File: src/rtl/synth_mode_ctrl.sv
// synth_mode_ctrl: PLAY/DEMO/RECORD/REPLAY mode FSM and registered mixer-output mux.
// Define SYNTH_RECORD_EN to build the record/replay buffer; without it only PLAY and DEMO exist.
module synth_mode_ctrl #(
    parameter int NUM_CHANNELS = 8,
    parameter int PITCH_W      = 12,
    parameter int REC_DEPTH    = 64,
    parameter int TICK_DIVIDE  = 749999
) (
    input  logic                            clk,
    input  logic                            rst,
    input  logic [NUM_CHANNELS-1:0]         keys,
    input  logic [NUM_CHANNELS*PITCH_W-1:0] key_pitches,
    input  logic                            btn_wave,
    input  logic                            btn_demo,
    input  logic                            btn_rec,
    input  logic [NUM_CHANNELS-1:0]         demo_channel_ena,
    input  logic [NUM_CHANNELS*2-1:0]       demo_waveforms,
    input  logic [NUM_CHANNELS*PITCH_W-1:0] demo_pitches,
    output logic [NUM_CHANNELS-1:0]         channel_ena,
    output logic [NUM_CHANNELS*2-1:0]       waveforms,
    output logic [NUM_CHANNELS*PITCH_W-1:0] pitches,
    output logic                            demo_ena,
    output logic [1:0]                      mode,
    output logic                            rec_full
);

    typedef enum logic [1:0] {
        PLAY   = 2'd0,
        DEMO   = 2'd1,
        RECORD = 2'd2,
        REPLAY = 2'd3
    } mode_t;

    mode_t state, next_state;

    logic [NUM_CHANNELS-1:0] keys_q;
    logic                    wave_q, demo_q;
    logic                    wave_rise, demo_rise, key_rise;
    logic [1:0]              wave_sel;

    // Edge detectors load the live inputs on reset so a held button does not fire afterwards.
    always_ff @(posedge clk) begin
        if (rst) begin
            keys_q <= keys;
            wave_q <= btn_wave;
            demo_q <= btn_demo;
        end else begin
            keys_q <= keys;
            wave_q <= btn_wave;
            demo_q <= btn_demo;
        end
    end

    assign wave_rise = btn_wave & ~wave_q;
    assign demo_rise = btn_demo & ~demo_q;
    assign key_rise  = |(keys & ~keys_q);

    always_ff @(posedge clk) begin
        if (rst)            wave_sel <= 2'd0;
        else if (wave_rise) wave_sel <= wave_sel + 2'd1;
    end

`ifdef SYNTH_RECORD_EN
    localparam int AW = $clog2(REC_DEPTH);
    localparam int LW = AW + 1;
    localparam int DW = NUM_CHANNELS + 2;
    localparam int CW = (TICK_DIVIDE > 0) ? $clog2(TICK_DIVIDE + 1) : 1;

    logic          rec_q, rec_rise;
    logic [CW-1:0] tick_cnt;
    logic          tick, rec_write, last_write;
    logic [AW-1:0] wr_ptr, rd_ptr;
    logic [LW-1:0] length;
    logic [DW-1:0] mem [REC_DEPTH];
    logic [DW-1:0] rd_data;

    always_ff @(posedge clk) begin
        rec_q <= btn_rec;
    end

    assign rec_rise   = btn_rec & ~rec_q;
    assign tick       = (tick_cnt == CW'(TICK_DIVIDE));
    // A button leaving RECORD wins over a write falling on the same cycle.
    assign rec_write  = (state == RECORD) && tick && !demo_rise && !rec_rise;
    assign last_write = rec_write && (wr_ptr == AW'(REC_DEPTH - 1));
`else
    logic unused_rec;
    assign unused_rec = btn_rec;
`endif

    // NOTE: every output of a combinational block gets a default first so no latch is inferred.
    always_comb begin
        next_state = state;
        if (demo_rise) begin
            next_state = (state == DEMO) ? PLAY : DEMO;
`ifdef SYNTH_RECORD_EN
        end else if (rec_rise) begin
            case (state)
                PLAY, DEMO: next_state = RECORD;
                RECORD:     next_state = (wr_ptr == '0) ? PLAY : REPLAY;
                default:    next_state = PLAY;
            endcase
        end else if (key_rise && (state == DEMO || state == REPLAY)) begin
            next_state = PLAY;
        end else if (last_write) begin
            next_state = REPLAY;
`else
        end else if (key_rise && state == DEMO) begin
            next_state = PLAY;
`endif
        end
    end

    // NOTE: sequential state uses non-blocking assignments so every flop samples pre-edge values.
    always_ff @(posedge clk) begin
        if (rst) state <= PLAY;
        else     state <= next_state;
    end

`ifdef SYNTH_RECORD_EN
    always_ff @(posedge clk) begin
        if (rst || next_state != state) tick_cnt <= '0;
        else if (tick)                  tick_cnt <= '0;
        else                            tick_cnt <= tick_cnt + CW'(1);
    end

    always_ff @(posedge clk) begin
        if (rst) begin
            wr_ptr   <= '0;
            rd_ptr   <= '0;
            length   <= '0;
            rec_full <= 1'b0;
        end else begin
            if (next_state == RECORD && state != RECORD) begin
                wr_ptr   <= '0;
                rec_full <= 1'b0;
            end else if (rec_write) begin
                wr_ptr <= wr_ptr + AW'(1);
                if (last_write) begin
                    rec_full <= 1'b1;
                    length   <= LW'(REC_DEPTH);
                end
            end
            if (state == RECORD && (demo_rise || rec_rise))
                length <= {1'b0, wr_ptr};
            if (next_state == REPLAY && state != REPLAY)
                rd_ptr <= '0;
            else if (state == REPLAY && tick)
                rd_ptr <= ({1'b0, rd_ptr} == length - LW'(1)) ? '0 : rd_ptr + AW'(1);
        end
    end

    // NOTE: the buffer has no reset so it maps onto block RAM; contents are undefined after rst.
    always_ff @(posedge clk) begin
        if (rec_write) mem[wr_ptr] <= {keys, wave_sel};
        rd_data <= mem[rd_ptr];
    end
`else
    assign rec_full = 1'b0;
`endif

    always_ff @(posedge clk) begin
        if (rst) begin
            channel_ena <= '0;
            waveforms   <= '0;
            pitches     <= '0;
        end else begin
            channel_ena <= keys;
            waveforms   <= {NUM_CHANNELS{wave_sel}};
            pitches     <= key_pitches;
            if (state == DEMO) begin
                channel_ena <= demo_channel_ena;
                waveforms   <= demo_waveforms;
                pitches     <= demo_pitches;
            end
`ifdef SYNTH_RECORD_EN
            else if (state == REPLAY) begin
                channel_ena <= rd_data[DW-1:2];
                waveforms   <= {NUM_CHANNELS{rd_data[1:0]}};
            end
`endif
        end
    end

    assign mode     = state;
    assign demo_ena = (state == DEMO);

endmodule

File: config.mk
export PLATFORM = asap7
export DESIGN_NAME = synth_mode_ctrl
export DESIGN_NICKNAME = d
export VERILOG_FILES = /design/src/rtl/synth_mode_ctrl.sv
export SDC_FILE = /design/constraint.sdc
export NUM_CORES = 1
export LEC_CHECK = 0
export BUFFER_PORTS_ARGS = -buffer_cell BUFx2_ASAP7_75t_R
export CAP_MARGIN = 20
export CELL_PAD_IN_SITES_DETAIL_PLACEMENT = 1
export CELL_PAD_IN_SITES_GLOBAL_PLACEMENT = 1
export CORE_UTILIZATION = 37
export CORNER = TC
export DETAILED_ROUTE_END_ITERATION = 10
export GPL_ROUTABILITY_DRIVEN = 1
export HOLD_SLACK_MARGIN = 3.0
export PLACE_DENSITY = 0.95
export RECOVER_POWER = 25
export SETUP_SLACK_MARGIN = 40.0
export SLEW_MARGIN = 5
export SYNTH_ARGS = -nofsm -noshare
export SYNTH_HDL_FRONTEND = slang
export SYNTH_SLANG_ARGS = --single-unit
File: constraint.sdc
# times in ps, capacitances in fF
create_clock -name clk -period 284 [get_ports clk]
set_input_delay 42.6 -clock clk [delete_from_list [all_inputs] [get_ports clk]]
set_output_delay 42.6 -clock clk [all_outputs]
set_load 1 [all_outputs]
==> impl_metrics.tcl, run 1 <==
set metrics [dict create \
    outcome "finished, final reports clean" \
    cts_tree "done" \
    clockBufferDepth 2 \
    crit_buf_inv 1 \
    synth-seq-cells 133 \
    die_area_sq_um 292 \
    viasPerCell 5.78 \
    fp.dieW_um 17.1 \
    fp.dieH_um 17.1 \
    portBuffers 349 \
    maxCapViolations 0 \
    slew_headroom 0.626 \
    fin_crit_sh 0.885 \
    slowest_stage "DFFHQNx1" \
    wire_per_inst_um 2.24 \
    yosysWarnings 1 \
    setup_violations 0 \
    drt_pre_antenna_iters 3 \
    netlist_area_sq_um 84.1 \
    drc 0 \
    timing.rr.end "pitches[56]$_SDFF_PP0_" \
    ios 353 \
    finalHoldViolations 0 \
    num_vias 7455 \
    path_class "flop to flop" \
    worst_slew_pin_slew_ps 120 \
    finalNetCount 1395 \
    reg2regPathDepth 4 \
    core_sq_um 223 \
    cts_sinks 133 \
    cts_root_buffer "BUFx4" \
    hold_ws_ps 11.0 \
    rr_startpoint "mode[0]$_SDFFE_PP0P_" \
    diodes 0 \
    drt-initial-drc-count 68 \
    clkTransAtPathRegs_ps 17 \
    hold_path.class "input pin to flop" \
    start_util 0.377 \
    cp_cell_sequence "BUFx12f, AND2x2, AO21x1, AND2x2" \
    yosys.area_share.simple 0.270 \
    grt-ovfl-total 0 \
    routed_wl_mm 2.89 \
    fin_skew_ps 5.29 \
    worstHoldPathCells 4 \
    finalNonFillerCells 1289 \
    synth-compound-area-share 0.142 \
    timing.critical_path.required_ps 359 \
    drive_gt1_frac 0.659 \
    crit_family "flip-flops" \
    syn_area_per_cell_sq_um 0.128 \
    grt_pass1_vias 8220 \
    final_common_cell "BUFx2" \
    seq_area_frac_synth 0.461 \
    p_leak_uw 0.116 \
    slew_viol_final 0 \
    grt_pass1_wl_mm 4.28 \
    rrSetupSlack_ps 33 \
    synth_comb_area_leader "simple AND/OR/NAND/NOR gates" \
    cp-start-kind "flop" \
    synth_fa_ha_area_frac 0 \
    cp_common_cell "AND2x2" \
    rsz0062_at_grt "true" \
    ant_nets 0 \
    areaGrowthSynthToFinish_pct 51.5 \
    synth_cells 658 \
    std_cell_rows 55 \
    grt_max_degree 107 \
    cts_made_buffers 17 \
    final_cell_mix "BUFx2 (515), AND2x2 (167), DFFHQNx1 (133), INVx1 (120), AO21x1 (105)" \
    synth_cell_types 23 \
    synth-xor-area-share 0.00191 \
    cp-end-kind "flop" \
    critical_path.max_fanout 106 \
    tns_ps 0 \
    gr-usage-all-layers 0.120 \
    min_to "pitches[31]$_SDFF_PP0_" \
    place_congestion 0.567 \
    clk_latency_ps 83 \
    p_per_area_nw_per_um2 11900 \
    place_inst 1088 \
    dpl.hpwl_mm 1.87 \
    worstHoldStart "key_pitches[31]" \
    peakVddDrop_uv 4510 \
    final.min_clock_period_ps 251 \
    total_power_uw 1520 \
    fmax_ghz 3.98 \
    htree_levels 4 \
    max_stage_delay_ps 81 \
    arrival_ps 327 \
]
[power breakdown]
part	switching [uW]	leakage [uW]	internal [uW]
Sequential	12.0	0.0302	588
Combinational	115	0.0780	189
Clock	236	0.00825	377
Total	363	0.116	1150
[metrics by stage]
step | cell area (sq um) | utilization | setup slack (ps)
finish | 127 | 0.572 | 32.6
global route | 127 | 0.572 | 30.4
CTS | 127 | 0.571 | 41.4
detailed placement | 109 | 0.490 | 55.1
global placement | 109 | 0.490 | 56.9
floorplan | 84.2 | - | 68.8
[routing by layer]
metal	track usage	vias up	routed length, um
M7	0	-	0
M6	0	0	0
M3	0.276	485	1490
M4	0.0570	232	305
M5	0.0568	2	255
M1	-	2972	-
M2	0.195	3764	841
[cell type report]
class                      instances  area, sq um
sequential                       133         38.8
clock inverter                     7        0.642
clock buffer                      25         5.03
tie                                2       0.0875
timing repair inverter             1       0.0875
timing repair buffer             529         39.3
multi-input combinational        360         34.9
tap                              110         3.21
fill                            1795         95.5
inverter                         122         5.48
[synth_stat cells, drive strengths merged]
master | number | area, sq um
AND2 | 209 | 20.7
DFFHQN | 133 | 38.8
INV | 122 | 5.42
AO21 | 105 | 9.19
BUF | 42 | 5.04
NAND2 | 17 | 1.49
AOI21 | 16 | 1.87
AOI22 | 4 | 0.583
AND4 | 2 | 0.219
OR2 | 2 | 0.175
AND3 | 1 | 0.0875
AOI211 | 1 | 0.175
OAI21 | 1 | 0.117
OR3 | 1 | 0.0875
TIELO | 1 | 0.0437
XOR2 | 1 | 0.160
[tightest hold or removal path: stages]
cell,delay (ps)
BUFx2,15
AND2x2,17
AO21x1,16
AND2x2,18
[worst max-delay path by stage]
stage / start / endpoint / slack (ps) / depth (start not counted)
after floorplan: mode[0]$_SDFFE_PP0P_ / mode[0] / 69 / 4
after CTS: mode[0]$_SDFFE_PP0P_ / pitches[23]$_SDFF_PP0_ / 41 / 4
after global placement: mode[0]$_SDFFE_PP0P_ / pitches[45]$_SDFF_PP0_ / 57 / 4
after global routing: mode[0]$_SDFFE_PP0P_ / mode[0] / 30 / 2
final: mode[0]$_SDFFE_PP0P_ / pitches[56]$_SDFF_PP0_ / 33 / 4
after detailed placement: mode[0]$_SDFFE_PP0P_ / pitches[14]$_SDFF_PP0_ / 55 / 4
[registers in the layout, summed over array words and instances (netlist names)]
name         flops
channel_ena      8
mode             1
keys_q           8
demo_q           1
waveforms       16
pitches         96
wave_q           1
wave_sel         2
[logic make-up (layout without fill, tap and decap cells)]
| group | Yosys count | count (layout) |
|---|---|---|
| other | 1 | 2 |
| buffers and inverters | 164 | 684 |
| DFF | 133 | 133 |
| AOI/OAI and AO/OA | 127 | 127 |
| and+or+nand+nor | 232 | 232 |
| xor gates and xnor gates | 1 | 1 |
[timing repair]
item	in CTS	in global routing
hold buffers	166	0
setup buffers	2	0
setup endpoints to repair	2	100
gates cloned	1	0
hold endpoints to repair	131	0
gates resized for setup	3	6
(Power assumes the default switching activity.)
==> run 2, diff against run 1 <==
--- a/config.mk
+++ b/config.mk
@@ -6,9 +6,9 @@
 export NUM_CORES = 1
 export LEC_CHECK = 0
 export BUFFER_PORTS_ARGS = -buffer_cell BUFx2_ASAP7_75t_R
-export CAP_MARGIN = 20
 export CELL_PAD_IN_SITES_DETAIL_PLACEMENT = 1
 export CELL_PAD_IN_SITES_GLOBAL_PLACEMENT = 1
+export CORE_ASPECT_RATIO = 1.4
 export CORE_UTILIZATION = 37
 export CORNER = TC
 export DETAILED_ROUTE_END_ITERATION = 10
==> run 2 against run 1 <==
Net effect:
- clock skew is 0.70 ps lower
- sequential cell count unchanged
- clock power decreased by 14%
- die area rose by 0.29%
- routed wire length up 9.9%
- setup slack worse by 27 ps
- cell count grew 1.6%
- via count is 4.2% higher
- critical path type unchanged
- critical endpoint is now pitches[60]$_SDFF_PP0_
- largest power group is now registers
==> impl_metrics.tcl, run 2 (same netlist as run 1, synthesis figures left out) <==
set metrics [dict create \
    outcome "finished, final reports clean" \
    rrSetupSlack_ps 5 \
    num_vias 7769 \
    fin_skew_ps 4.59 \
    grt_pass1_vias 8377 \
    routed_wl_mm 3.18 \
    final.min_clock_period_ps 279 \
    p_per_area_nw_per_um2 11200 \
    grt_pass1_wl_mm 4.50 \
    cp-end-kind "flop" \
    final_common_cell "BUFx2" \
    place_congestion 0.577 \
    arrival_ps 356 \
    clk_latency_ps 83 \
    m4_length_um 278 \
    start_util 0.378 \
    drt-initial-drc-count 113 \
    fp.dieH_um 19.8 \
    largest_register_ffs 96 \
    p_leak_uw 0.121 \
    clkTransAtPathRegs_ps 15 \
    dpl.hpwl_mm 1.92 \
    maxCapViolations 0 \
    cp-start-kind "flop" \
    cts_made_buffers 17 \
    grt_max_degree 107 \
    rsz0062_at_grt "true" \
    htree_levels 4 \
    path_class "flop to flop" \
    cts_tree "done" \
    critical_path.max_fanout 106 \
    drc 0 \
    timing.critical_path.required_ps 361 \
    setup_violations 0 \
    peakVddDrop_uv 4290 \
    wl_m2_um 903 \
    std_cell_rows 65 \
    final_cell_mix "BUFx2 (517), DFFHQNx1 (132), INVx1 (120), AND2x2 (115), AO21x1 (105)" \
    ios 353 \
    m3WireLength_mm 1.65 \
    core_sq_um 223 \
    cts_sinks 133 \
    finalNonFillerCells 1310 \
    slew_viol_final 0 \
    diodes 0 \
    ant_nets 0 \
    slew_headroom 0.513 \
    finalHoldViolations 0 \
    grt-ovfl-total 0 \
    place_inst 1106 \
    total_power_uw 1460 \
    fin_crit_sh 0.982 \
    hold_path.class "input pin to flop" \
    finalNetCount 1398 \
    drt_pre_antenna_iters 4 \
    worst_slew_pin_slew_ps 156 \
    drive_gt1_frac 0.660 \
    die_area_sq_um 292 \
    clockBufferDepth 2 \
    gr-usage-all-layers 0.129 \
    areaGrowthSynthToFinish_pct 55.6 \
    wire_per_inst_um 2.42 \
    fmax_ghz 3.59 \
    fp.dieW_um 14.7 \
    largest-register "pitches" \
    tns_ps 0 \
    reg_top3 "pitches: 96 flops, waveforms: 16 flops" \
    portBuffers 349 \
    viasPerCell 5.93 \
    cts_root_buffer "BUFx4" \
    top_layer "M7" \
]
==> run 2: cell type report <==
type | count | area, sq um
Timing Repair inverter | 1 | 0.0875
Tap cell | 130 | 3.79
Tie cell | 2 | 0.0875
Multi-Input combinational cell | 360 | 37.9
Sequential cell | 133 | 38.8
Timing Repair Buffer | 532 | 40.1
Clock inverter | 2 | 0.146
Fill cell | 1740 | 91.8
Inverter | 122 | 5.45
Clock buffer | 28 | 4.56
==> run 2: per-layer routing <==
layer / GRT usage / up-vias
M5: 0.0803 / 2
M1: - / 2976
M2: 0.205 / 3987
M7: 0 / -
M3: 0.289 / 528
M4: 0.0509 / 274
M6: 0 / 2
==> run 2: worst paths after layout <==
check,from,end,cells past startpoint
worst min register to register,wave_sel[1]$_SDFFE_PP0P_,wave_sel[1]$_SDFFE_PP0P_,2
worst max register to register,mode[0]$_SDFFE_PP0P_,pitches[60]$_SDFF_PP0_,5
worst max-delay path,mode[0]$_SDFFE_PP0P_,pitches[60]$_SDFF_PP0_,5
worst min-delay path,key_pitches[47],pitches[47]$_SDFF_PP0_,4
==> run 2: worst max-delay path, cell delays in order (launching register included) <==
cell and delay [ps]:
DFFHQNx2 71, BUFx3 32, BUFx16f 29, AND2x4 49, AO21x1 26, AND2x4 20
==> run 2: stage by stage <==
| step | hold slack [ps] | area, sq um | setup slack, ps | util |
|---|---|---|---|---|
| after detailed placement | 50.7 | 110 | 51.9 | 0.492 |
| after global routing | 5.63 | 131 | 3.00 | 0.588 |
| final | 10.9 | 131 | 5.25 | 0.588 |
| after CTS | 7.32 | 127 | 26.3 | 0.572 |
| after floorplan | 32.0 | 84.2 | 68.8 | - |
| after global placement | 50.4 | 110 | 54.8 | 0.492 |
==> run 2: timing repair <==
item	4_1_cts	5_1_grt
setup endpoints to repair	2	98
gates cloned	2	0
gates resized for setup	9	60
pin swaps	0	46
hold endpoints to repair	131	0
hold buffers	166	0
setup buffers	5	1
==> run 2: power breakdown <==
| group | internal [uW] | switching (uW) | leakage, uW | total, uW |
|---|---|---|---|---|
| Combinational | 203 | 124 | 0.0840 | 327 |
| Sequential | 589 | 12.6 | 0.0302 | 602 |
| Clock | 315 | 217 | 0.00658 | 531 |
==> run 3, diff against run 2 <==
==> config.mk (replaced) <==
export PLATFORM = asap7
export DESIGN_NAME = synth_mode_ctrl
export DESIGN_NICKNAME = d
export VERILOG_FILES = /design/src/rtl/synth_mode_ctrl.sv
export SDC_FILE = /design/constraint.sdc
export NUM_CORES = 1
export LEC_CHECK = 0
export BUFFER_PORTS_ARGS = -buffer_cell BUFx2_ASAP7_75t_R
export CORE_ASPECT_RATIO = 1.4
export CORE_UTILIZATION = 39
export CORNER = TC
export DETAILED_ROUTE_END_ITERATION = 10
export GPL_ROUTABILITY_DRIVEN = 1
export HOLD_SLACK_MARGIN = 3.0
export PLACE_DENSITY = 0.8
export RECOVER_POWER = 25
export SETUP_SLACK_MARGIN = 40.0
export SLEW_MARGIN = 20
export SYNTH_ARGS = -nofsm -noshare
export SYNTH_HDL_FRONTEND = slang
export SYNTH_SLANG_ARGS = --single-unit
==> run 3 against run 2 <==
Net effect:
- utilization grew 2.2 points
- setup slack improved by 32 ps
- routed wire length down 25%
- cell count about the same
- via count shrank 6.6%
- clock power up 9.0%
- global-route usage decreased by 2.6 points
- critical path type is now flop to output port
==> impl_metrics.tcl, run 3 (same netlist as run 1, synthesis figures left out) <==
set metrics [dict create \
    outcome "finished, final reports clean" \
    worstHoldPathCells 4 \
    maxCapViolations 0 \
    total_power_uw 1490 \
    final.min_clock_period_ps 246 \
    reg2regPathDepth 6 \
    cts_root_buffer "BUFx4" \
    critical_path.max_fanout 3 \
    drc 0 \
    ant_nets 0 \
    final_common_cell "BUFx2" \
    clockBufferDepth 2 \
    peakVddDrop_uv 3620 \
    fin_crit_sh 0.867 \
    fp.dieH_um 19.4 \
    clkTransAtPathRegs_ps 14 \
    cp-start-kind "flop" \
    core_sq_um 214 \
    areaGrowthSynthToFinish_pct 54.8 \
    slew_viol_final 0 \
    portBuffers 349 \
    arrival_ps 204 \
    hold_path.class "input pin to flop" \
    grt_pass1_wl_mm 3.57 \
    tns_ps 0 \
    worstHoldStart "key_pitches[12]" \
    setup_violations 0 \
    m3WireLength_mm 1.13 \
    gr-usage-all-layers 0.103 \
    min_to "pitches[12]$_SDFF_PP0_" \
    slew_headroom 0.770 \
    rrSetupSlack_ps 46 \
    grt_pass1_vias 7371 \
    reg_top3 "pitches: 96 flops, waveforms: 16 flops" \
    grt-ovfl-total 0 \
    fin_skew_ps 4.74 \
    p_leak_uw 0.121 \
    cts_tree "done" \
    ios 353 \
    rr_startpoint "mode[0]$_SDFFE_PP0P_" \
    cp-end-kind "output port" \
    die_area_sq_um 279 \
    setup_slack_ps 37.7 \
    diodes 0 \
    drt_pre_antenna_iters 4 \
    final_cell_mix "BUFx2 (517), AND2x2 (150), DFFHQNx1 (132), INVx1 (120), AO21x1 (105)" \
    wire_per_inst_um 1.83 \
    worst_slew_pin_slew_ps 73.7 \
    fmax_ghz 4.06 \
    largest_register_ffs 96 \
    preCtsSetupSlack_ps 56.2 \
    num_vias 7257 \
    timing.rr.end "pitches[34]$_SDFF_PP0_" \
    utilization 0.609 \
    dpl.hpwl_mm 1.64 \
    drt-initial-drc-count 117 \
    htree_levels 4 \
    wl_m2_um 750 \
    cts_sinks 133 \
    fp.dieW_um 14.4 \
    rsz0062_at_grt "true" \
    timing.critical_path.required_ps 241 \
    m4_length_um 255 \
    viasPerCell 5.54 \
    place_congestion 0.576 \
    start_util 0.394 \
    path_class "flop to output port" \
    routed_wl_mm 2.40 \
    p_per_area_nw_per_um2 11400 \
    drive_gt1_frac 0.660 \
    grt_max_degree 107 \
    clk_latency_ps 83 \
    std_cell_rows 64 \
    finalHoldViolations 0 \
    largest-register "pitches" \
    finalNetCount 1400 \
    cts_made_buffers 17 \
]
==> run 3: changes by cell type in the layout (fill, tap and decap cells not counted) <==
cell | before | now
AND2x2 | 115 | 150
AND2x4 | 94 | 59
BUFx10 | 17 | 20
BUFx24 | 0 | 2
BUFx3 | 8 | 6
BUFx4f | 6 | 4
INVx3 | 2 | 0
BUFx16f | 1 | 2
BUFx6f | 7 | 8
==> run 3: critical path, stage by stage, from the launching register on <==
cell      delay (ps)
DFFHQNx2          72
INVx6             14
BUFx12f           18
BUFx6f            15
==> run 3: per-layer routing <==
metal | vias up | part of all wire | track usage
M1 | 2979 | - | -
M2 | 3486 | 0.31 | 0.188
M3 | 557 | 0.47 | 0.209
M4 | 235 | 0.11 | 0.0463
M5 | 0 | 0.11 | 0.0610
M6 | 0 | 0 | 0
M7 | - | 0 | 0
==> run 3: stage by stage <==
step / instances / hold slack (ps) / area [sq um]
after floorplan: 659 / 32.0 / 84.2
after global placement: 1104 / 50.2 / 110
after detailed placement: 1104 / 50.3 / 110
after CTS: 1305 / 8.41 / 128
after global routing: 1309 / 6.10 / 130
final: 1309 / 12.1 / 130
==> run 3: worst max-delay path by stage <==
stage                                  end                  from  slack (ps)  cells past startpoint
global route                      demo_ena  mode[0]$_SDFFE_PP0P_          28                      3
detailed placement  pitches[95]$_SDFF_PP0_  mode[0]$_SDFFE_PP0P_          56                      4
CTS                               demo_ena  mode[0]$_SDFFE_PP0P_          38                      3
finish                            demo_ena  mode[0]$_SDFFE_PP0P_          38                      3
global placement    pitches[41]$_SDFF_PP0_  mode[0]$_SDFFE_PP0P_          57                      4
floorplan                          mode[0]  mode[0]$_SDFFE_PP0P_          69                      4
==> run 3: layout make-up <==
cell class / instances / area (sq um)
Multi-Input combinational cell: 360 / 35.9
Inverter: 122 / 5.45
Fill cell: 943 / 83.5
Sequential cell: 133 / 38.8
Tie cell: 2 / 0.0875
Timing Repair Buffer: 534 / 40.9
Tap cell: 128 / 3.73
Timing Repair inverter: 1 / 0.0875
Clock buffer: 29 / 5.26
==> run 3: what timing repair did <==
action | in CTS | in global routing
pin swaps | 0 | 14
setup buffers | 4 | 2
hold buffers | 166 | 0
resized for setup | 11 | 27
endpoints found under the setup margin | 2 | 84
endpoints found under the hold margin | 131 | 0
cloned | 2 | 2
==> run 3: report_power, final <==
part	internal, uW	switching [uW]	leakage, uW
clock network	372	207	0.00766
logic	198	112	0.0834
registers	590	11.1	0.0302
total	1160	330	0.121
